`config.mk`:
```
export PLATFORM = ihp-sg13g2
export DESIGN_NAME = fetch_unit_flat
export DESIGN_NICKNAME = d
export VERILOG_FILES = /design/src/rtl/fetch_unit_if.sv /design/src/rtl/fetch_unit.sv /design/src/flat_wrapper.sv
export SDC_FILE = /design/constraint.sdc
export NUM_CORES = 1
export LEC_CHECK = 0
export ABC_AREA = 1
export BUFFER_PORTS_ARGS = -buffer_cell sg13g2_buf_1
export CAP_MARGIN = 20
export CORE_ASPECT_RATIO = 0.75
export CORE_MARGIN = 24
export CORE_UTILIZATION = 49
export DETAILED_ROUTE_END_ITERATION = 12
export PLACE_DENSITY = 0.7
export SETUP_SLACK_MARGIN = 0.2
export SYNTH_ARGS = -nofsm -noshare
export SYNTH_HDL_FRONTEND = slang
export SYNTH_SLANG_ARGS = --single-unit
```
`constraint.sdc`:
```
create_clock -name clk -period 2.55 [get_ports clk]
set_input_delay 0.51 -clock clk [delete_from_list [all_inputs] [get_ports clk]]
set_output_delay 0.51 -clock clk [all_outputs]
set_load 0.05 [all_outputs]
```
`src/rtl/fetch_unit_if.sv`:
```
// Fetch unit bus bundle: request channel to the instruction responder,
// return channel from it, issue channel to the next stage and status flags.
interface fetch_unit_if #(
   parameter int PC_BIT      = 8,
   parameter int INST_ID_BIT = 8,
   parameter int OP_BIT      = 3,
   parameter int TAG_ID_BIT  = 2,
   parameter int IMM_BIT     = 4
);
   logic                   fetch_vld;
   logic                   fetch_rdy;
   logic [PC_BIT-1:0]      fetch_pc;
   logic [INST_ID_BIT-1:0] fetch_id;

   logic                   inst_vld;
   logic                   inst_rdy;
   logic [INST_ID_BIT-1:0] inst_id;
   logic                   inst_last;
   logic [OP_BIT-1:0]      inst_op;
   logic [TAG_ID_BIT-1:0]  inst_dst_reg;
   logic [TAG_ID_BIT-1:0]  inst_src_reg0;
   logic [TAG_ID_BIT-1:0]  inst_src_reg1;
   logic [IMM_BIT-1:0]     inst_imm;

   logic                   issue_vld;
   logic                   issue_rdy;
   logic [INST_ID_BIT-1:0] issue_id;
   logic                   issue_last;
   logic [OP_BIT-1:0]      issue_op;
   logic [TAG_ID_BIT-1:0]  issue_dst_reg;
   logic [TAG_ID_BIT-1:0]  issue_src_reg0;
   logic [TAG_ID_BIT-1:0]  issue_src_reg1;
   logic [IMM_BIT-1:0]     issue_imm;

   logic                   id_error;
   logic                   fetch_done;

   // The fetch unit itself
   modport master (
      output fetch_vld, fetch_pc, fetch_id,
      input  fetch_rdy,
      input  inst_vld, inst_id, inst_last, inst_op, inst_dst_reg,
             inst_src_reg0, inst_src_reg1, inst_imm,
      output inst_rdy,
      output issue_vld, issue_id, issue_last, issue_op, issue_dst_reg,
             issue_src_reg0, issue_src_reg1, issue_imm,
      input  issue_rdy,
      output id_error, fetch_done
   );

   // The surrounding environment (responder plus issue stage)
   modport slave (
      input  fetch_vld, fetch_pc, fetch_id,
      output fetch_rdy,
      output inst_vld, inst_id, inst_last, inst_op, inst_dst_reg,
             inst_src_reg0, inst_src_reg1, inst_imm,
      input  inst_rdy,
      input  issue_vld, issue_id, issue_last, issue_op, issue_dst_reg,
             issue_src_reg0, issue_src_reg1, issue_imm,
      output issue_rdy,
      input  id_error, fetch_done
   );
endinterface

```
`src/rtl/fetch_unit.sv`:
```
// Credit-based in-order instruction fetch unit. Requests are only issued
// while the requests in flight plus the queued instructions leave room in
// the queue, so every return can always be accepted. After the instruction
// flagged last is returned, the unit stops requesting, discards the
// over-fetched returns and reports done once everything has drained.
module fetch_unit #(
   parameter int PC_BIT      = 8,
   parameter int INST_ID_BIT = 8,
   parameter int OP_BIT      = 3,
   parameter int TAG_ID_BIT  = 2,
   parameter int IMM_BIT     = 4,
   parameter int QUEUE_SIZE  = 4
) (
   input  logic         clk,
   input  logic         rst_n,
   fetch_unit_if.master bus
);
   localparam int PTR_W = $clog2(QUEUE_SIZE);
   localparam int CNT_W = PTR_W + 1;
   localparam logic [CNT_W-1:0] QSIZE      = CNT_W'(QUEUE_SIZE);
   localparam logic [CNT_W:0]   QSIZE_WIDE = (CNT_W+1)'(QUEUE_SIZE);

   typedef enum logic [1:0] {S_FETCH, S_DRAIN, S_DONE} state_t;

   typedef struct packed {
      logic [INST_ID_BIT-1:0] id;
      logic                   last;
      logic [OP_BIT-1:0]      op;
      logic [TAG_ID_BIT-1:0]  dst;
      logic [TAG_ID_BIT-1:0]  src0;
      logic [TAG_ID_BIT-1:0]  src1;
      logic [IMM_BIT-1:0]     imm;
   } entry_t;

   state_t                 r_state;
   state_t                 w_nextState;
   logic [PC_BIT-1:0]      r_pc;
   logic [INST_ID_BIT-1:0] r_fetchId;
   logic [INST_ID_BIT-1:0] r_expId;
   logic [CNT_W-1:0]       r_outstanding;
   logic [CNT_W-1:0]       r_count;
   logic [PTR_W-1:0]       r_head;
   logic [PTR_W-1:0]       r_tail;
   logic                   r_idError;
   entry_t                 r_mem [QUEUE_SIZE];

   logic [CNT_W:0]         w_inFlight;
   logic                   w_credit;
   logic                   w_fetchVld;
   logic                   w_instRdy;
   logic                   w_issueVld;
   logic                   w_fetchHs;
   logic                   w_retHs;
   logic                   w_issueHs;
   logic                   w_push;
   entry_t                 w_newEntry;
   entry_t                 w_headEntry;

   // Outputs are forced quiet while reset is held, whatever the registers say
   assign w_inFlight = {1'b0, r_outstanding} + {1'b0, r_count};
   assign w_credit   = (w_inFlight < QSIZE_WIDE);
   assign w_instRdy  = rst_n && (r_count < QSIZE);
   assign w_issueVld = (r_count != '0);
   assign w_fetchHs  = w_fetchVld && bus.fetch_rdy;
   assign w_retHs    = bus.inst_vld && w_instRdy;
   assign w_issueHs  = w_issueVld && bus.issue_rdy;

   assign w_newEntry = '{id:   bus.inst_id,       last: bus.inst_last,
                         op:   bus.inst_op,       dst:  bus.inst_dst_reg,
                         src0: bus.inst_src_reg0, src1: bus.inst_src_reg1,
                         imm:  bus.inst_imm};
   assign w_headEntry = r_mem[r_head];

   assign bus.fetch_vld      = w_fetchVld;
   assign bus.fetch_pc       = r_pc;
   assign bus.fetch_id       = r_fetchId;
   assign bus.inst_rdy       = w_instRdy;
   assign bus.issue_vld      = w_issueVld;
   assign bus.issue_id       = w_headEntry.id;
   assign bus.issue_last     = w_headEntry.last;
   assign bus.issue_op       = w_headEntry.op;
   assign bus.issue_dst_reg  = w_headEntry.dst;
   assign bus.issue_src_reg0 = w_headEntry.src0;
   assign bus.issue_src_reg1 = w_headEntry.src1;
   assign bus.issue_imm      = w_headEntry.imm;
   assign bus.id_error       = r_idError;
   assign bus.fetch_done     = (r_state == S_DONE);

   // Next state, request enable and whether a return is kept or dropped
   always_comb begin
      w_nextState = r_state;
      w_fetchVld  = 1'b0;
      w_push      = 1'b0;
      case (r_state)
         S_FETCH: begin
            w_fetchVld = rst_n && w_credit;
            w_push     = w_retHs;
            if (w_retHs && bus.inst_last) begin
               w_nextState = S_DRAIN;
            end
         end
         S_DRAIN: begin
            if ((r_count == '0) && (r_outstanding == '0)) begin
               w_nextState = S_DONE;
            end
         end
         S_DONE:  w_nextState = S_DONE;
         default: w_nextState = S_FETCH;
      endcase
   end

   // State register, request counters, ID tracking and queue pointers
   always_ff @(posedge clk or negedge rst_n) begin
      if (!rst_n) begin
         r_state       <= S_FETCH;
         r_pc          <= '0;
         r_fetchId     <= '0;
         r_expId       <= '0;
         r_outstanding <= '0;
         r_count       <= '0;
         r_head        <= '0;
         r_tail        <= '0;
         r_idError     <= 1'b0;
      end else begin
         r_state       <= w_nextState;
         r_outstanding <= r_outstanding + CNT_W'(w_fetchHs) - CNT_W'(w_retHs);
         r_count       <= r_count + CNT_W'(w_push) - CNT_W'(w_issueHs);
         if (w_fetchHs) begin
            r_pc      <= r_pc + PC_BIT'(1);
            r_fetchId <= r_fetchId + INST_ID_BIT'(1);
         end
         if (w_retHs) begin
            r_expId <= r_expId + INST_ID_BIT'(1);
            if (bus.inst_id != r_expId) begin
               r_idError <= 1'b1;
            end
         end
         if (w_push) begin
            r_tail <= r_tail + PTR_W'(1);
         end
         if (w_issueHs) begin
            r_head <= r_head + PTR_W'(1);
         end
      end
   end

   // Queue storage needs no reset; validity is tracked by the count
   always_ff @(posedge clk) begin
      if (w_push) begin
         r_mem[r_tail] <= w_newEntry;
      end
   end
endmodule

```
`src/flat_wrapper.sv`:
```
// flat-port wrapper written by rule: the top's interface ports become plain ports
module fetch_unit_flat 
#(
   parameter int PC_BIT      = 8,
   parameter int INST_ID_BIT = 8,
   parameter int OP_BIT      = 3,
   parameter int TAG_ID_BIT  = 2,
   parameter int IMM_BIT     = 4,
   parameter int QUEUE_SIZE  = 4
)
  (clk, rst_n, bus_fetch_vld, bus_fetch_pc, bus_fetch_id, bus_fetch_rdy, bus_inst_vld, bus_inst_id, bus_inst_last, bus_inst_op, bus_inst_dst_reg, bus_inst_src_reg0, bus_inst_src_reg1, bus_inst_imm, bus_inst_rdy, bus_issue_vld, bus_issue_id, bus_issue_last, bus_issue_op, bus_issue_dst_reg, bus_issue_src_reg0, bus_issue_src_reg1, bus_issue_imm, bus_issue_rdy, bus_id_error, bus_fetch_done);
  fetch_unit_if #(.PC_BIT(PC_BIT), .INST_ID_BIT(INST_ID_BIT), .OP_BIT(OP_BIT), .TAG_ID_BIT(TAG_ID_BIT), .IMM_BIT(IMM_BIT)) bus_i ();
  input  logic clk;
  input  logic rst_n;
  output wire logic [$bits(bus_i.fetch_vld)-1:0] bus_fetch_vld;
  output wire logic [$bits(bus_i.fetch_pc)-1:0] bus_fetch_pc;
  output wire logic [$bits(bus_i.fetch_id)-1:0] bus_fetch_id;
  input wire logic [$bits(bus_i.fetch_rdy)-1:0] bus_fetch_rdy;
  input wire logic [$bits(bus_i.inst_vld)-1:0] bus_inst_vld;
  input wire logic [$bits(bus_i.inst_id)-1:0] bus_inst_id;
  input wire logic [$bits(bus_i.inst_last)-1:0] bus_inst_last;
  input wire logic [$bits(bus_i.inst_op)-1:0] bus_inst_op;
  input wire logic [$bits(bus_i.inst_dst_reg)-1:0] bus_inst_dst_reg;
  input wire logic [$bits(bus_i.inst_src_reg0)-1:0] bus_inst_src_reg0;
  input wire logic [$bits(bus_i.inst_src_reg1)-1:0] bus_inst_src_reg1;
  input wire logic [$bits(bus_i.inst_imm)-1:0] bus_inst_imm;
  output wire logic [$bits(bus_i.inst_rdy)-1:0] bus_inst_rdy;
  output wire logic [$bits(bus_i.issue_vld)-1:0] bus_issue_vld;
  output wire logic [$bits(bus_i.issue_id)-1:0] bus_issue_id;
  output wire logic [$bits(bus_i.issue_last)-1:0] bus_issue_last;
  output wire logic [$bits(bus_i.issue_op)-1:0] bus_issue_op;
  output wire logic [$bits(bus_i.issue_dst_reg)-1:0] bus_issue_dst_reg;
  output wire logic [$bits(bus_i.issue_src_reg0)-1:0] bus_issue_src_reg0;
  output wire logic [$bits(bus_i.issue_src_reg1)-1:0] bus_issue_src_reg1;
  output wire logic [$bits(bus_i.issue_imm)-1:0] bus_issue_imm;
  input wire logic [$bits(bus_i.issue_rdy)-1:0] bus_issue_rdy;
  output wire logic [$bits(bus_i.id_error)-1:0] bus_id_error;
  output wire logic [$bits(bus_i.fetch_done)-1:0] bus_fetch_done;
  assign bus_fetch_vld = bus_i.fetch_vld;
  assign bus_fetch_pc = bus_i.fetch_pc;
  assign bus_fetch_id = bus_i.fetch_id;
  assign bus_i.fetch_rdy = bus_fetch_rdy;
  assign bus_i.inst_vld = bus_inst_vld;
  assign bus_i.inst_id = bus_inst_id;
  assign bus_i.inst_last = bus_inst_last;
  assign bus_i.inst_op = bus_inst_op;
  assign bus_i.inst_dst_reg = bus_inst_dst_reg;
  assign bus_i.inst_src_reg0 = bus_inst_src_reg0;
  assign bus_i.inst_src_reg1 = bus_inst_src_reg1;
  assign bus_i.inst_imm = bus_inst_imm;
  assign bus_inst_rdy = bus_i.inst_rdy;
  assign bus_issue_vld = bus_i.issue_vld;
  assign bus_issue_id = bus_i.issue_id;
  assign bus_issue_last = bus_i.issue_last;
  assign bus_issue_op = bus_i.issue_op;
  assign bus_issue_dst_reg = bus_i.issue_dst_reg;
  assign bus_issue_src_reg0 = bus_i.issue_src_reg0;
  assign bus_issue_src_reg1 = bus_i.issue_src_reg1;
  assign bus_issue_imm = bus_i.issue_imm;
  assign bus_i.issue_rdy = bus_issue_rdy;
  assign bus_id_error = bus_i.id_error;
  assign bus_fetch_done = bus_i.fetch_done;
  fetch_unit #(.PC_BIT(PC_BIT), .INST_ID_BIT(INST_ID_BIT), .OP_BIT(OP_BIT), .TAG_ID_BIT(TAG_ID_BIT), .IMM_BIT(IMM_BIT), .QUEUE_SIZE(QUEUE_SIZE)) u_core (.clk(clk), .rst_n(rst_n), .bus(bus_i));
endmodule
```
`ihp-sg13g2_excerpts/config.mk`:
```
# Excerpt of ihp-sg13g2/config.mk
# A value set with ?= is a default, which the design's own settings replace.
export DONT_USE_CELLS += \
sg13g2_lgcp_1 \
sg13g2_sighold \
sg13g2_slgcp_1 \
sg13g2_dfrbp_2
export IO_PLACER_V ?= Metal2
export IO_PLACER_H ?= Metal3
export CORE_MARGIN ?= 17.5
export PLACE_DENSITY ?= 0.65
export MIN_ROUTING_LAYER    ?= Metal2
export MAX_ROUTING_LAYER    ?= Metal5
```
`ihp-sg13g2_excerpts/tech.lef`:
```
# Excerpt of ihp-sg13g2/lef/sg13g2_tech.lef
LAYER Metal2
  TYPE ROUTING ;
  DIRECTION VERTICAL ;
  PITCH 0.48 ;
  WIDTH 0.20 ;
END Metal2
LAYER Metal3
  TYPE ROUTING ;
  DIRECTION HORIZONTAL ;
  PITCH 0.42 ;
  WIDTH 0.20 ;
END Metal3
LAYER Metal4
  TYPE ROUTING ;
  DIRECTION VERTICAL ;
  PITCH 0.48 ;
  WIDTH 0.20 ;
END Metal4
LAYER Metal5
  TYPE ROUTING ;
  DIRECTION HORIZONTAL ;
  PITCH 0.42 ;
  WIDTH 0.20 ;
END Metal5
# Excerpt of ihp-sg13g2/lef/sg13g2_stdcell.lef
SITE CoreSite
  CLASS CORE ;
  SIZE 0.48 BY 3.78 ;
END CoreSite
```
`ihp-sg13g2_excerpts/setRC.tcl`:
```
# Excerpt of ihp-sg13g2/setRC.tcl
# kohm/um and pF/um, for estimates until the routed wires are extracted.
set_layer_rc -layer Metal2 -resistance 2.53519E-03 -capacitance 1.69121E-04
set_layer_rc -layer Metal3 -resistance 1.54329E-03 -capacitance 1.82832E-04
set_layer_rc -layer Metal4 -resistance 6.31424E-04 -capacitance 1.66454E-04
set_layer_rc -layer Metal5 -resistance 6.84051E-04 -capacitance 8.57431E-05
set_wire_rc -signal -resistance 2.07259E-03 -capacitance 1.73072E-04
set_wire_rc -clock -resistance 2.48603E-03 -capacitance 1.44812E-04
```
`ihp-sg13g2_excerpts/cells.lib`:
```
/* Excerpt of the cell library that the flow read, with its values unchanged. It holds, for a
   selection of cell families, the type with the most instances after synthesis of run 1. It also
   covers part of the worst setup path after synthesis of run 1. Some of that path's arcs have their
   delay table, with only the index points near the path's slews and loads. Everything else is left
   out. */
/* ihp-sg13g2/lib/sg13g2_stdcell_typ_1p20V_25C.lib */
library (sg13g2_stdcell_typ_1p20V_25C) {
  delay_model : table_lookup;
  capacitive_load_unit (1,pf);
  leakage_power_unit : "1pW";
  time_unit : "1ns";
  voltage_unit : "1V";
  nom_temperature : 25;
  nom_voltage : 1.2;
  operating_conditions (sg13g2_stdcell_typ_1p20V_25C) {
    process : 1;
    temperature : 25;
    voltage : 1.2;
  }
  lu_table_template (TIMING_DELAY_7x7ds1) {
    variable_1 : input_net_transition;
    variable_2 : total_output_net_capacitance;
  }
  cell (sg13g2_a21oi_1) {
    area : 9.072;
    cell_leakage_power : 114.477;
    pin (Y) {
      direction : "output";
      function : "!((A1*A2)+B1)";
      max_capacitance : 0.3;
    }
    pin (A1) {
      direction : "input";
      capacitance : 0.00301392;
      rise_capacitance : 0.00298592;
      fall_capacitance : 0.00304192;
    }
    pin (A2) {
      direction : "input";
      capacitance : 0.00304949;
      rise_capacitance : 0.00309582;
      fall_capacitance : 0.00300316;
    }
    pin (B1) {
      direction : "input";
      capacitance : 0.00287829;
      rise_capacitance : 0.0029488;
      fall_capacitance : 0.00280779;
    }
  }
  cell (sg13g2_dfrbpq_1) {
    area : 48.9888;
    cell_leakage_power : 510.516;
    pin (Q) {
      direction : "output";
      function : "IQ";
      max_capacitance : 0.3;
    }
    pin (CLK) {
      direction : "input";
      capacitance : 0.00276968;
      rise_capacitance : 0.00296935;
      fall_capacitance : 0.00253673;
    }
    pin (D) {
      direction : "input";
      capacitance : 0.00141962;
      rise_capacitance : 0.00140953;
      fall_capacitance : 0.00142972;
    }
    pin (RESET_B) {
      direction : "input";
      capacitance : 0.00508666;
      rise_capacitance : 0.00509659;
      fall_capacitance : 0.00507838;
    }
    ff (IQ,IQN) {
      clear : "RESET_B'";
      clocked_on : "CLK";
      next_state : "D";
    }
  }
  cell (sg13g2_inv_1) {
    area : 5.4432;
    cell_leakage_power : 63.0032;
    pin (Y) {
      direction : "output";
      function : "!(A)";
      max_capacitance : 0.3;
    }
    pin (A) {
      direction : "input";
      capacitance : 0.00286745;
      rise_capacitance : 0.0029192;
      fall_capacitance : 0.00281571;
    }
  }
  cell (sg13g2_nand2_1) {
    area : 7.2576;
    cell_leakage_power : 81.2456;
    pin (Y) {
      direction : "output";
      function : "!(A*B)";
      max_capacitance : 0.3;
    }
    pin (A) {
      direction : "input";
      capacitance : 0.00288593;
      rise_capacitance : 0.00292764;
      fall_capacitance : 0.00284422;
    }
    pin (B) {
      direction : "input";
      capacitance : 0.00297812;
      rise_capacitance : 0.00309603;
      fall_capacitance : 0.0028602;
    }
  }
  cell (sg13g2_nand3_1) {
    area : 9.072;
    pin (Y) {
      direction : "output";
      function : "!(A*B*C)";
      max_capacitance : 0.3;
      timing () {
        related_pin : "C";
        timing_sense : negative_unate;
        timing_type : combinational;
        cell_fall (TIMING_DELAY_7x7ds1) {
          index_1 ("0.0186, 0.0966, 0.174");
          index_2 ("0.001, 0.0234");
          values ( \
            "0.0571511, 0.192513", \
            "0.0828929, 0.223763", \
            "0.099889, 0.250183" \
          );
        }
      }
    }
    pin (A) {
      direction : "input";
      capacitance : 0.00287977;
      rise_capacitance : 0.00291574;
      fall_capacitance : 0.0028438;
    }
    pin (B) {
      direction : "input";
      capacitance : 0.00300949;
      rise_capacitance : 0.00311491;
      fall_capacitance : 0.00290407;
    }
    pin (C) {
      direction : "input";
      capacitance : 0.00297917;
      rise_capacitance : 0.00310025;
      fall_capacitance : 0.00285809;
    }
  }
  cell (sg13g2_nor3_1) {
    area : 9.072;
    pin (Y) {
      direction : "output";
      function : "!(A+B+C)";
      max_capacitance : 0.3;
      timing () {
        related_pin : "C";
        timing_sense : negative_unate;
        timing_type : combinational;
        cell_rise (TIMING_DELAY_7x7ds1) {
          index_1 ("0.0186, 0.0966");
          index_2 ("0.039, 0.0648, 0.108");
          values ( \
            "0.392517, 0.618077, 0.995398", \
            "0.42247, 0.648649, 1.02742" \
          );
        }
      }
    }
    pin (A) {
      direction : "input";
      capacitance : 0.00301098;
      rise_capacitance : 0.00297013;
      fall_capacitance : 0.00305182;
    }
    pin (B) {
      direction : "input";
      capacitance : 0.00302226;
      rise_capacitance : 0.00301265;
      fall_capacitance : 0.00303188;
    }
    pin (C) {
      direction : "input";
      capacitance : 0.00289876;
      rise_capacitance : 0.00297618;
      fall_capacitance : 0.00282134;
    }
  }
  cell (sg13g2_o21ai_1) {
    area : 9.072;
    cell_leakage_power : 126.64;
    pin (Y) {
      direction : "output";
      function : "!((A1+A2)*B1)";
      max_capacitance : 0.3;
    }
    pin (A1) {
      direction : "input";
      capacitance : 0.00337155;
      rise_capacitance : 0.00346418;
      fall_capacitance : 0.00327892;
    }
    pin (A2) {
      direction : "input";
      capacitance : 0.0033406;
      rise_capacitance : 0.00352754;
      fall_capacitance : 0.00315366;
    }
    pin (B1) {
      direction : "input";
      capacitance : 0.00320963;
      rise_capacitance : 0.00329962;
      fall_capacitance : 0.00311964;
    }
  }
}
```
**Word-level counts from Yosys, hierarchy flattened**

Memories as Yosys holds them, arrays and structs flattened.
Cells that the tools add are included.

- Register bits after elaboration: 37
- Bits in writable memories: 88
- Bits of input ports: 27
- Output and inout bits: 43
- Memories: 1

- Add/subtract/negate cells: 10
- Magnitude comparators: 2
- Eq/ne operators: 5
- Multiplexer cells: 7
- Reduce and logical (&&, ||, !) cells: 13

Memories:

| name | depth | bits a word | read ports | clocked after memory_dff | write ports | RTL line | RTL |
|---|---|---|---|---|---|---|---|
| u_core.r_mem | 4 | 22 | 1 | 0 | 1 | fetch_unit.sv:45 | `entry_t r_mem [QUEUE_SIZE];` |

Operators with widths:

| operator | number |
|---|---|
| $add 8x1->8 const B | 3 |
| $ne 8x8->1 | 1 |
| $logic_and 1x1->1 | 7 |
| $add 3x1->3 | 2 |
| $logic_not 3->1 | 2 |
| $pmux 2 s3 | 1 |
| $sub 3x1->3 | 2 |
| $add 2x1->2 const B | 2 |
| $add 3x3->4 | 1 |
| $lt 4x3->1 const B | 1 |
| $mux 1 | 4 |
| $mux 2 | 2 |
| $ne 2x1->1 const B | 2 |
| $reduce_and 2->1 | 2 |
| $lt 3x3->1 const B | 1 |
| $reduce_bool 3->1 | 1 |
| $eq 2x1->1 const B | 1 |
| $eq 2x2->1 const B | 1 |
| $logic_not 2->1 | 1 |

**Logic depth before layout (Yosys ltp)**

Gate-level depths: netlist of run 1.

- Word-level depth: 7
- Mapped depth: 11
- Depth with buffers taken out: 8

**Worst setup path after synthesis of run 1**

OpenSTA, ideal clock, no wires.

- Kind: input to output
- Start point: input rst_n
- End point: output bus_fetch_vld
- Data arrival time: 1.124 ns
- Path slack: 0.916 ns
- Cell stages on the path: 2
- Path buffers: 0
- Cells stage by stage: nand3_1 nor3_1

- Longest elaborated chain between the ends: 2

Ends and longest elaborated chain:

| what | RTL line | RTL |
|---|---|---|
| from (decl) | flat_wrapper.sv:14 | `input logic rst_n;` |
| $logic_and 1x1->1 | fetch_unit.sv:96 | `w_fetchVld = rst_n && w_credit;` |
| $mux 1 | fetch_unit.sv:94 | `case (r_state)` |
| to (decl) | flat_wrapper.sv:15 | `output wire logic [$bits(bus_i.fetch_vld)-1:0] bus_fetch_vld;` |

No other way between the ends.

**Final worst setup path of run 1**

- Start point: register u_core.r_head[0]
- End point: output bus_issue_id[0]

- Longest elaborated chain between the ends: 1

Ends and longest elaborated chain:

| what | RTL line | RTL |
|---|---|---|
| from (decl) | fetch_unit.sv:42 | `logic [PTR_W-1:0] r_head;` |
| from (signal assigned) | fetch_unit.sv:142 | `r_head <= r_head + PTR_W'(1);` |
| $mem_v2 4x22 | n/a |  |
| to (decl) | flat_wrapper.sv:29 | `output wire logic [$bits(bus_i.issue_id)-1:0] bus_issue_id;` |

No other way between the ends.

**Cells and area after synthesis of run 1, for the excerpt's cell types**

Cells by type:

| cell | number | area of all instances (um^2) |
|---|---|---|
| nand2_1 | 162 | 1,175.7 |
| dfrbpq_1 | 125 | 6,123.6 |
| o21ai_1 | 91 | 825.6 |
| a21oi_1 | 47 | 426.4 |
| inv_1 | 41 | 223.2 |
| nand3_1 | 16 | 145.2 |
| nor3_1 | 1 | 9.1 |
| other types (19) | 138 | 1,614.0 |
| all cells | 621 | 10,542.6 |

**Slew, load and delay along the worst setup path after synthesis of run 1**

OpenSTA, ideal clock, no wires.

- Kind: input to output
- Input arrival: 0.5100 ns

Arc by arc:

| cell | arc | edges | input transition (ns) | output load (pF) | cell delay (ns) | arrival at the output (ns) |
|---|---|---|---|---|---|---|
| nand3_1 | C -> Y | rise -> fall | 0.0000 | 0.0057 | 0.0789 | 0.5889 |
| nor3_1 | C -> Y | fall -> rise | 0.0725 | 0.0529 | 0.5351 | 1.1240 |

- Data arrival time: 1.1240 ns
- Data required time: 2.0400 ns
- Path slack: 0.9160 ns

==> results of run 1 <==
==> cell type report <==
class,count,area (um^2),share of cell area
multi-input combinational,414,3700,0.281
sequential,125,6120,0.466
inverter,44,249,0.0189
clock inverter,3,16.3,0.00124
timing repair buffer,123,925,0.0703
clock buffer,49,1500,0.114
tie,88,639,0.0486
==> power by group through the flow <==
stage / sequential, mW / combinational (mW) / clock (mW)
after detailed placement: 4.15 / 2.24 / 0
final: 4.13 / 2.24 / 2.60
after global placement: 4.13 / 2.18 / 0
after global routing: 4.20 / 2.47 / 2.73
after CTS: 4.14 / 2.26 / 2.62
after floorplan: 4.11 / 1.64 / 0
==> cells by family (layout without fill, tap and decap cells) <==
family,after synthesis,after routing,synth area share
compound gates,161,161,0.143
flops,125,125,0.581
other cells,1,88,0.000688
xor+xnor,37,37,0.0509
buf+inv,81,219,0.0678
simple gates,216,216,0.157
==> metal layers <==
layer | GRT usage | vias up | wire length (um)
Metal4 | 0 | 0 | 263
Metal1 | - | 2503 | -
Metal5 | 0 | - | 0
Metal3 | 0.113 | 65 | 8670
Metal2 | 0.174 | 2076 | 10600
==> flip-flops by register name, summed over array words and instances, names as in the netlist <==
signal	cells
u_core.r_head	2
u_core.r_state	2
u_core.r_count	3
u_core.r_mem	88
u_core.bus.fetch_pc	8
u_core.bus.fetch_id	8
u_core.r_outstanding	3
u_core.bus.id_error	1
u_core.r_tail	2
u_core.r_expId	8
==> cell usage in the layout, fill, tap and decap left out <==
cell      instances
nor2_2            2
a22oi_1          22
a21oi_1          47
nand2_2           1
nor2_1           17
buf_8            33
buf_4             3
a21o_1            1
nor3_1            1
buf_16           16
dfrbpq_1        125
nor4_1            3
inv_4             1
xor2_1            8
nor3_2            1
buf_2             6
nand2_1         162
buf_1           114
xnor2_1          29
tiehi            88
nor2b_2           1
o21ai_1          91
nand2b_1          2
nand3_1          16
inv_2             2
nor2b_1          10
inv_1            44
==> per-stage QoR <==
| step | total power, mW | util |
|---|---|---|
| after floorplan | 5.74 | - |
| after global placement | 6.31 | 0.569 |
| after detailed placement | 6.39 | 0.569 |
| after CTS | 9.01 | 0.643 |
| after global routing | 9.40 | 0.644 |
| final | 8.97 | 0.644 |
==> worst max-delay path by stage <==
| stage | from | cells past startpoint | slack, ps | endpoint |
|---|---|---|---|---|
| after floorplan | rst_n | 2 | 920 | bus_fetch_vld |
| after global placement | u_core.r_head[0]$_DFFE_PN0P_ | 7 | 720 | bus_issue_id[5] |
| after detailed placement | u_core.r_head[0]$_DFFE_PN0P_ | 7 | 690 | bus_issue_id[0] |
| after CTS | u_core.r_head[0]$_DFFE_PN0P_ | 7 | 290 | bus_issue_id[0] |
| after global routing | u_core.r_head[0]$_DFFE_PN0P_ | 7 | 220 | bus_issue_id[5] |
| final | u_core.r_head[0]$_DFFE_PN0P_ | 7 | 360 | bus_issue_id[0] |
==> key figures, run 1 <==
Floorplanning
  • Die X: 217 um
  • Die Y: 175 um
  • Die Area: between 30000 and 40000 um^2
  • Core Area: 20400 um^2
  • Initial Utilization: 0.516
  • N_taps: 0
  • Number of I/O pins: 70
  • Placement Rows: 32

Setup path
  • Max stage delay on crit path: 200 ps
  • Crit path max-delay family: buffers and inverters
  • Reg-to-Reg End: u_core.r_mem[0][13]$_DFFE_PP_
  • Critical path class: reg -> out
  • Crit end category: output pin
  • FF-to-FF path depth: 9
  • Slowest cell on the critical path: buf_1
  • Most common cell on crit path: buf_1
  • Crit-path cells: buf_1 > buf_1 > buf_1 > buf_1 > a21oi_1 > a22oi_1 > buf_2
  • Startpoint types: register
  • CP max FO: 8
  • Critical Path RT: 2040 ps
  • R2R Setup Slk: roughly 1100 ps
  • Critical path arrival: between 1500 and 2000 ps
  • Worst r2r src: u_core.r_count[2]$_DFF_PN0_
  • Worst Path Buf+Inv: 5

Status
  • Outcome: finished with violations
  • Failing checks: max-fanout violations

Clock tree
  • Post-cts sizing count: 0
  • # hold bufs at CTS: 0
  • Clock buffer depth: 3
  • Clock latency at the later pin of the worst-skew pair: approximately 360 ps
  • CTS tree: built
  • CTS H-Tree Depth: 5
  • Sink Count: 125
  • CTS Buf Count: a little under 50
  • Setup Fix Bufs, Post-CTS: 0
  • Root buffer cell: buf_8
  • Clock slew at reported path FFs: about 20 ps

Yosys
  • Most frequent cell after synthesis: nand2_1
  • Sequential share of the synthesized area: 0.581
  • Syn Std Cell Area: approximately 11000 um^2
  • Synth Flop Type: dfrbpq_1
  • Synthesized flop and latch total: about 130
  • Area contributors post-synth: dfrbpq_1 (58%), nand2_1 (11%), o21ai_1 (7.8%)
  • Synth top cells by count: nand2_1 (162), dfrbpq_1 (125), o21ai_1 (91), a21oi_1 (47), inv_1 (41)
  • Leading area contributor after synthesis: dfrbpq_1
  • Post-synth top area share: 0.581
  • Syn. warnings: 1
  • Synth Instances: 621
  • Synth cell types: 26
  • Syn_area_per_cell: 17.0 um^2

STA
  • Max-fanout violation count: 1
  • Hold Slack: around 280 ps
  • Max_slew headroom: 0.877
  • Fin. Hold Viols: 0
  • # setup viols final: 0
  • RSZ-0062 raised after global routing: false
  • Tightest Pin Transition: 310 ps
  • Max Clock Skew: 7.11 ps
  • Setup TNS: 0 ps
  • Final slew viol count: 0
  • Final setup margin: around 360 ps
  • Fin crit period: around 2200 ps
  • Fmax: between 400 and 500 MHz
  • Final worst path period share: 0.860

Place
  • Cell count after placement: 794
  • DPL Wire Length: between 10000 and 15000 um
  • Port Buf Inserts: 69
  • Final GP Congestion: a little under 0.5
  • Post-placement cell area: around 12000 um^2
  • Post-place setup slack: slightly below 700 ps

Finish
  • Non-Filler Instances: ~850
  • ANT cells: 0
  • Nets: between 800 and 900
  • Syn-to-layout area delta: 24.8%
  • # fillers: approximately 1000
  • Design area: roughly 13000 um^2
  • Share of layout cells above drive strength 1: 0.0780

Drt
  • Antenna Nets Post-Route: 0
  • Iteration-0 DRC Markers: 182
  • Router iterations before antenna repair: 4
  • Drt wl/cell: 23.1 um
  • DR vias: 4644
  • DRC errors left: 0
  • Wirelength, routed: about 20000 um
  • Via density: ~5.5

Power
  • Clock share of power: 0.289
  • Int Power: ~6.3 mW
  • Leakage: 541 nW
  • Flop pwr share: 0.461
  • PD cells: a little under 700 nW/um^2
  • Peak VDD IR: a little over 0.008 V
  • Psw: about 2.6 mW
  • Net switching fraction of the power: 0.293
  • Comb pwr share: 0.250

Hold path
  • Hold Path Class: reg -> reg
  • Hold path endpoint: u_core.bus.fetch_id[7]$_DFFE_PN0P_
  • Hold Startpoint: u_core.bus.fetch_id[7]$_DFFE_PN0P_
  • Hold Path Cell Cnt: 1

Global routing
  • Antenna violations before repair: 0
  • Total Routing Usage GR: 0.0701
  • Largest net degree at the start of global routing: 17
  • Vias in the first global route: 4857
  • Grt ovf: 0
  • First-pass GRT wire length: approximately 31000 um

Job
  • Number of max-cap violations: 0
Power figures use the tool's default switching activity.
==> inputs of run 2 (changes only) <==
--- a/config.mk
+++ b/config.mk
@@ -13,6 +13,7 @@
 export CORE_UTILIZATION = 49
 export DETAILED_ROUTE_END_ITERATION = 12
 export PLACE_DENSITY = 0.7
+export REMOVE_ABC_BUFFERS = 1
 export SETUP_SLACK_MARGIN = 0.2
 export SYNTH_ARGS = -nofsm -noshare
 export SYNTH_HDL_FRONTEND = slang
==> key figures, run 2 (synthesis gave the netlist of run 1 again) <==
Status
  • Failing checks: max-fanout violations
  • Outcome: finished with violations

Power
  • Total power: 8.93 mW
  • Clock share of power: 0.290
  • Int Power: about 6.3 mW
  • Leakage: between 500 and 600 nW
  • Comb pwr share: 0.248
  • Peak VDD IR: 0.00939 V
  • PD cells: approximately 680 nW/um^2
  • Flop pwr share: 0.462
  • Net switching fraction of the power: 0.293
  • Psw: ~2.6 mW

Clock tree
  • Clock buffer depth: 3
  • Clock latency at the later pin of the worst-skew pair: 360 ps
  • Sink Count: 125
  • CTS tree: built
  • CTS H-Tree Depth: 5
  • # hold bufs at CTS: 0
  • Setup Fix Bufs, Post-CTS: 0
  • CTS Buf Count: 49
  • Root buffer cell: buf_8
  • Post-cts sizing count: 0
  • Clock slew at reported path FFs: roughly 20 ps

STA
  • Hold Slack: 272 ps
  • RSZ-0062 raised after global routing: false
  • Max Clock Skew: roughly 5.2 ps
  • Final setup margin: just under 400 ps
  • Fin. Hold Viols: 0
  • Tightest Pin Transition: about 370 ps
  • Setup TNS: 0 ps
  • Max_slew headroom: 0.851
  • Max-fanout violation count: 1
  • # setup viols final: 0
  • Fin crit period: 2160 ps
  • Final worst path period share: 0.848
  • Fmax: about 460 MHz
  • Final slew viol count: 0

Floorplanning
  • Die Area: between 30000 and 40000 um^2
  • Die X: between 200 and 250 um
  • Initial Utilization: 0.516
  • Core Area: just over 20000 um^2
  • Placement Rows: 32
  • N_taps: 0
  • Number of I/O pins: 70
  • Die Y: about 180 um

Drt
  • Via density: between 5 and 6
  • Drt wl/cell: between 20 and 25 um
  • Router iterations before antenna repair: 4
  • DR vias: 4612
  • DRC errors left: 0
  • Iteration-0 DRC Markers: about 170
  • Antenna Nets Post-Route: 0
  • Wirelength, routed: between 15000 and 20000 um

Place
  • Final GP Congestion: about 0.49
  • Post-placement cell area: between 10000 and 15000 um^2
  • Post-place setup slack: about 670 ps
  • Cell count after placement: between 700 and 800
  • Port Buf Inserts: approximately 70
  • DPL Wire Length: around 15000 um

Hold path
  • Hold Path Class: reg -> reg

Setup path
  • Startpoint types: register
  • Critical path arrival: 1650 ps
  • Slowest cell on the critical path: dfrbpq_1
  • Critical path class: reg -> out
  • Critical Path RT: between 2000 and 2500 ps
  • Most common cell on crit path: buf_1
  • Crit end category: output pin
  • Max stage delay on crit path: ~240 ps
  • CP max FO: 8
  • Crit-path cells: buf_1 > buf_1 > buf_1 > a21oi_1 > a22oi_1 > buf_1

Finish
  • Commonest non-fill, non-tap cell in the layout: nand2_1
  • Design area: between 10000 and 15000 um^2
  • Nets: around 880
  • ANT cells: 0
  • # fillers: between 1000 and 1500
  • Share of layout cells above drive strength 1: 0.0695
  • Syn-to-layout area delta: 24.7%
  • Most frequent cells in the layout: nand2_1 (162), dfrbpq_1 (125), buf_1 (124), o21ai_1 (91), tiehi (88)
  • Max reg flops: 88
  • Post-Route Utilization: 0.643
  • Register area: between 6000 and 7000 um^2
  • Non-Filler Instances: approximately 850
  • Most flop-heavy register: u_core.r_mem
  • Multi-input gate area: 3700 um^2

Job
  • Number of max-cap violations: 0

Global routing
  • Total Routing Usage GR: 0.0695
  • Largest net degree at the start of global routing: 17
  • Grt ovf: 0
  • Vias in the first global route: approximately 4900
  • First-pass GRT wire length: about 31000 um
  • Antenna violations before repair: 0
==> run 2: area by class of cell <==
cell class	instances	share of cell area
sequential	125	0.466
multi-input combinational	414	0.281
clock buffer	49	0.114
timing repair buffer	126	0.0698
tie	88	0.0486
inverter	44	0.0189
clock inverter	3	0.00124
==> run 2: worst paths after layout <==
kind	startpoint	endpoint	slack [ps]	depth (start not counted)
setup reg to reg	u_core.r_count[2]$_DFF_PN0_	u_core.r_mem[3][2]$_DFFE_PP_	1130	9
hold / removal	u_core.bus.fetch_pc[7]$_DFFE_PN0P_	u_core.bus.fetch_pc[7]$_DFFE_PN0P_	270	1
setup / recovery	u_core.r_head[0]$_DFFE_PN0P_	bus_issue_id[1]	390	6
max in group asynchronous	rst_n	u_core.bus.fetch_id[7]$_DFFE_PN0P_	1570	3
hold reg to reg	u_core.bus.fetch_pc[7]$_DFFE_PN0P_	u_core.bus.fetch_pc[7]$_DFFE_PN0P_	270	1
min in group asynchronous	rst_n	u_core.r_outstanding[2]$_DFF_PN0_	410	1
==> run 2: metal layers <==
metal	routed length [um]	GRT usage
Metal2	10400	0.172
Metal3	8530	0.113
Metal4	189	0
Metal5	0	0
==> run 2: power groups by stage <==
stage / combinational, mW / sequential (mW) / clock, mW
3_3_place_gp: 2.17 / 4.13 / 0
4_1_cts: 2.24 / 4.13 / 2.61
5_1_grt: 2.46 / 4.20 / 2.72
6_report: 2.21 / 4.13 / 2.59
2_1_floorplan: 1.50 / 4.16 / 0
3_5_place_dp: 2.22 / 4.15 / 0
==> run 2: critical path: cells and delay by family, from the launching register on <==
| family | cells | cell delay (ps) |
|---|---|---|
| buffers and inverters | 4 | 840 |
| flip-flops | 1 | 240 |
| AO/OA/AOI/OAI | 2 | 210 |
==> inputs of run 3 (changes only) <==
--- a/config.mk
+++ b/config.mk
@@ -5,14 +5,14 @@
 export SDC_FILE = /design/constraint.sdc
 export NUM_CORES = 1
 export LEC_CHECK = 0
-export ABC_AREA = 1
+export ABC_AREA = 0
 export BUFFER_PORTS_ARGS = -buffer_cell sg13g2_buf_1
 export CAP_MARGIN = 20
 export CORE_ASPECT_RATIO = 0.75
 export CORE_MARGIN = 24
 export CORE_UTILIZATION = 49
 export DETAILED_ROUTE_END_ITERATION = 12
-export PLACE_DENSITY = 0.7
+export PLACE_DENSITY = 0.73
 export REMOVE_ABC_BUFFERS = 1
 export SETUP_SLACK_MARGIN = 0.2
 export SYNTH_ARGS = -nofsm -noshare
==> constraint.sdc (replaced) <==
create_clock -name clk -period 1.92 [get_ports clk]
set_input_delay 0.384 -clock clk [delete_from_list [all_inputs] [get_ports clk]]
set_output_delay 0.384 -clock clk [all_outputs]
set_load 0.05 [all_outputs]
==> key figures, run 3 <==
Floorplanning
  • Die Area: between 30000 and 40000 um^2
  • Core Area: 20100 um^2
  • N_taps: 0
  • Initial Utilization: 0.506
  • Placement Rows: 32
  • Die X: about 210 um
  • Number of I/O pins: 70
  • Die Y: approximately 170 um

Yosys
  • Area contributors post-synth: dfrbpq_1 (60%), mux2_1 (16%), mux4_1 (8.2%)
  • Syn Std Cell Area: 10200 um^2
  • Synth Flop Type: dfrbpq_1
  • Synth cell types: 32
  • Synth Instances: 377
  • Leading area contributor after synthesis: dfrbpq_1
  • Most frequent cell after synthesis: dfrbpq_1
  • Post-synth top area share: 0.602
  • Syn_area_per_cell: about 27 um^2
  • Syn. warnings: 1
  • Sequential share of the synthesized area: 0.602
  • Synthesized flop and latch total: roughly 130
  • Synth top cells by count: dfrbpq_1 (125), mux2_1 (87), xnor2_1 (32), mux4_1 (22), nand3_1 (10)

Setup path
  • Crit path max-delay family: buffers and inverters
  • Crit end category: output pin
  • CP max FO: 7
  • Slowest cell on the critical path: mux4_1
  • Worst Path Buf+Inv: 2
  • Crit-path cells: buf_4 > mux4_1 > buf_1
  • Critical path class: reg -> out
  • Max stage delay on crit path: around 270 ps
  • Startpoint types: register
  • Critical path arrival: between 1000 and 1500 ps
  • Critical Path RT: between 1500 and 2000 ps

Clock tree
  • Clock slew at reported path FFs: about 20 ps
  • CTS H-Tree Depth: 5
  • Clock buffer depth: 3
  • Setup Fix Bufs, Post-CTS: 0
  • CTS Buf Count: 49
  • CTS tree: built
  • Sink Count: between 100 and 150
  • Root buffer cell: buf_8
  • Clock latency at the later pin of the worst-skew pair: between 300 and 400 ps

STA
  • Fin. Hold Viols: 0
  • Max-fanout violation count: 1
  • Max Clock Skew: between 7 and 8 ps
  • Fmax: roughly 600 MHz
  • Final worst path period share: 0.859
  • Tightest Pin Transition: 330 ps
  • RSZ-0062 raised after global routing: false
  • Hold Slack: 253 ps
  • Final setup margin: between 200 and 300 ps
  • Final slew viol count: 0
  • Setup TNS: 0 ps
  • Fin crit period: between 1500 and 2000 ps
  • # setup viols final: 0
  • Max_slew headroom: 0.868

Finish
  • Syn-to-layout area delta: 26.1%
  • Post-Route Utilization: 0.638
  • Nets: slightly above 600
  • Most flop-heavy register: u_core.r_mem
  • Most frequent cells in the layout: dfrbpq_1 (123), tiehi (88), mux2_1 (87), buf_1 (87), buf_8 (34)
  • # fillers: ~920
  • ANT cells: 0
  • Max reg flops: between 80 and 90
  • Share of layout cells above drive strength 1: 0.120
  • Commonest non-fill, non-tap cell in the layout: dfrbpq_1

Global routing
  • First-pass GRT wire length: 26800 um
  • Largest net degree at the start of global routing: 17
  • Vias in the first global route: roughly 3800
  • Grt ovf: 0
  • Antenna violations before repair: 0
  • Total Routing Usage GR: 0.0648

Status
  • Failing checks: max-fanout violations
  • Outcome: finished with violations

Drt
  • DRC errors left: 0
  • Router iterations before antenna repair: 4
  • DR vias: between 3000 and 4000
  • Via density: 5.63
  • Iteration-0 DRC Markers: between 70 and 80
  • Wirelength, routed: around 17000 um
  • Antenna Nets Post-Route: 0
  • Drt wl/cell: around 29 um

Power
  • Peak VDD IR: between 0.01 and 0.015 V
  • PD cells: approximately 950 nW/um^2
  • Total power: 12.2 mW
  • Leakage: between 500 and 600 nW

Hold path
  • Hold Path Class: in -> reg

Place
  • Post-place setup slack: 195 ps
  • Final GP Congestion: 0.471
  • DPL Wire Length: 12800 um
  • Port Buf Inserts: between 60 and 70

Job
  • Number of max-cap violations: 0
==> run 3: layer usage <==
| metal | part of all wire | GRT usage | wire length [um] |
|---|---|---|---|
| Metal3 | 0.46 | 0.106 | 7720 |
| Metal5 | 0 | 0 | 0 |
| Metal4 | 0.0021 | 0 | 36 |
| Metal2 | 0.54 | 0.159 | 9210 |
==> run 3: per-stage QoR <==
step | cells | area (um^2)
2_1_floorplan | 442 | 10500
3_3_place_gp | 540 | 11300
3_5_place_dp | 540 | 11300
4_1_cts | 592 | 12800
5_1_grt | 592 | 12800
6_report | 592 | 12800
==> run 3: layout make-up <==
type	count	area [um^2]	share of cell area
Tie cell	88	639	0.0498
Clock inverter	3	16.3	0.00127
Timing Repair Buffer	98	762	0.0594
Clock buffer	49	1500	0.117
Sequential cell	125	6130	0.478
Inverter	7	38.1	0.00297
Multi-Input combinational cell	222	3740	0.291
==> run 3: timing repair <==
item                       in CTS  in global routing
setup endpoints to repair      22                 17
hold buffers                    0                  0
resized for setup               5                  4
==> run 3: worst paths after layout <==
check | depth (start not counted) | to | from | slack, ps
max in group asynchronous | 4 | u_core.r_tail[0]$_DFFE_PN0P_ | rst_n | 990
max reg2reg | 6 | u_core.r_mem[3][21]$_DFFE_PP_ | u_core.r_count[2]$_DFF_PN0_ | 460
min reg2reg | 1 | u_core.bus.fetch_pc[7]$_DFFE_PN0P_ | u_core.bus.fetch_pc[7]$_DFFE_PN0P_ | 270
max | 3 | bus_issue_id[2] | u_core.r_head[0]$_DFFE_PN0P_ | 270
min in group asynchronous | 2 | u_core.r_outstanding[0]$_DFF_PN0_ | rst_n | 400
min | 2 | u_core.r_mem[3][1]$_DFFE_PP_ | bus_inst_imm[1] | 250
==> run 3: logic make-up after synthesis <==
family / share of synthesized area
xor gates and xnor gates: 0.0571
other: 0.000714
AOI/OAI and AO/OA: 0.00980
muxes: 0.243
and+or+nand+nor: 0.0569
DFF: 0.602
buffers and inverters: 0.0300
==> run 3: power breakdown <==
group | internal (mW) | switching (mW)
clock network | 2.47 | 0.975
logic | 1.43 | 1.66
registers | 5.10 | 0.531
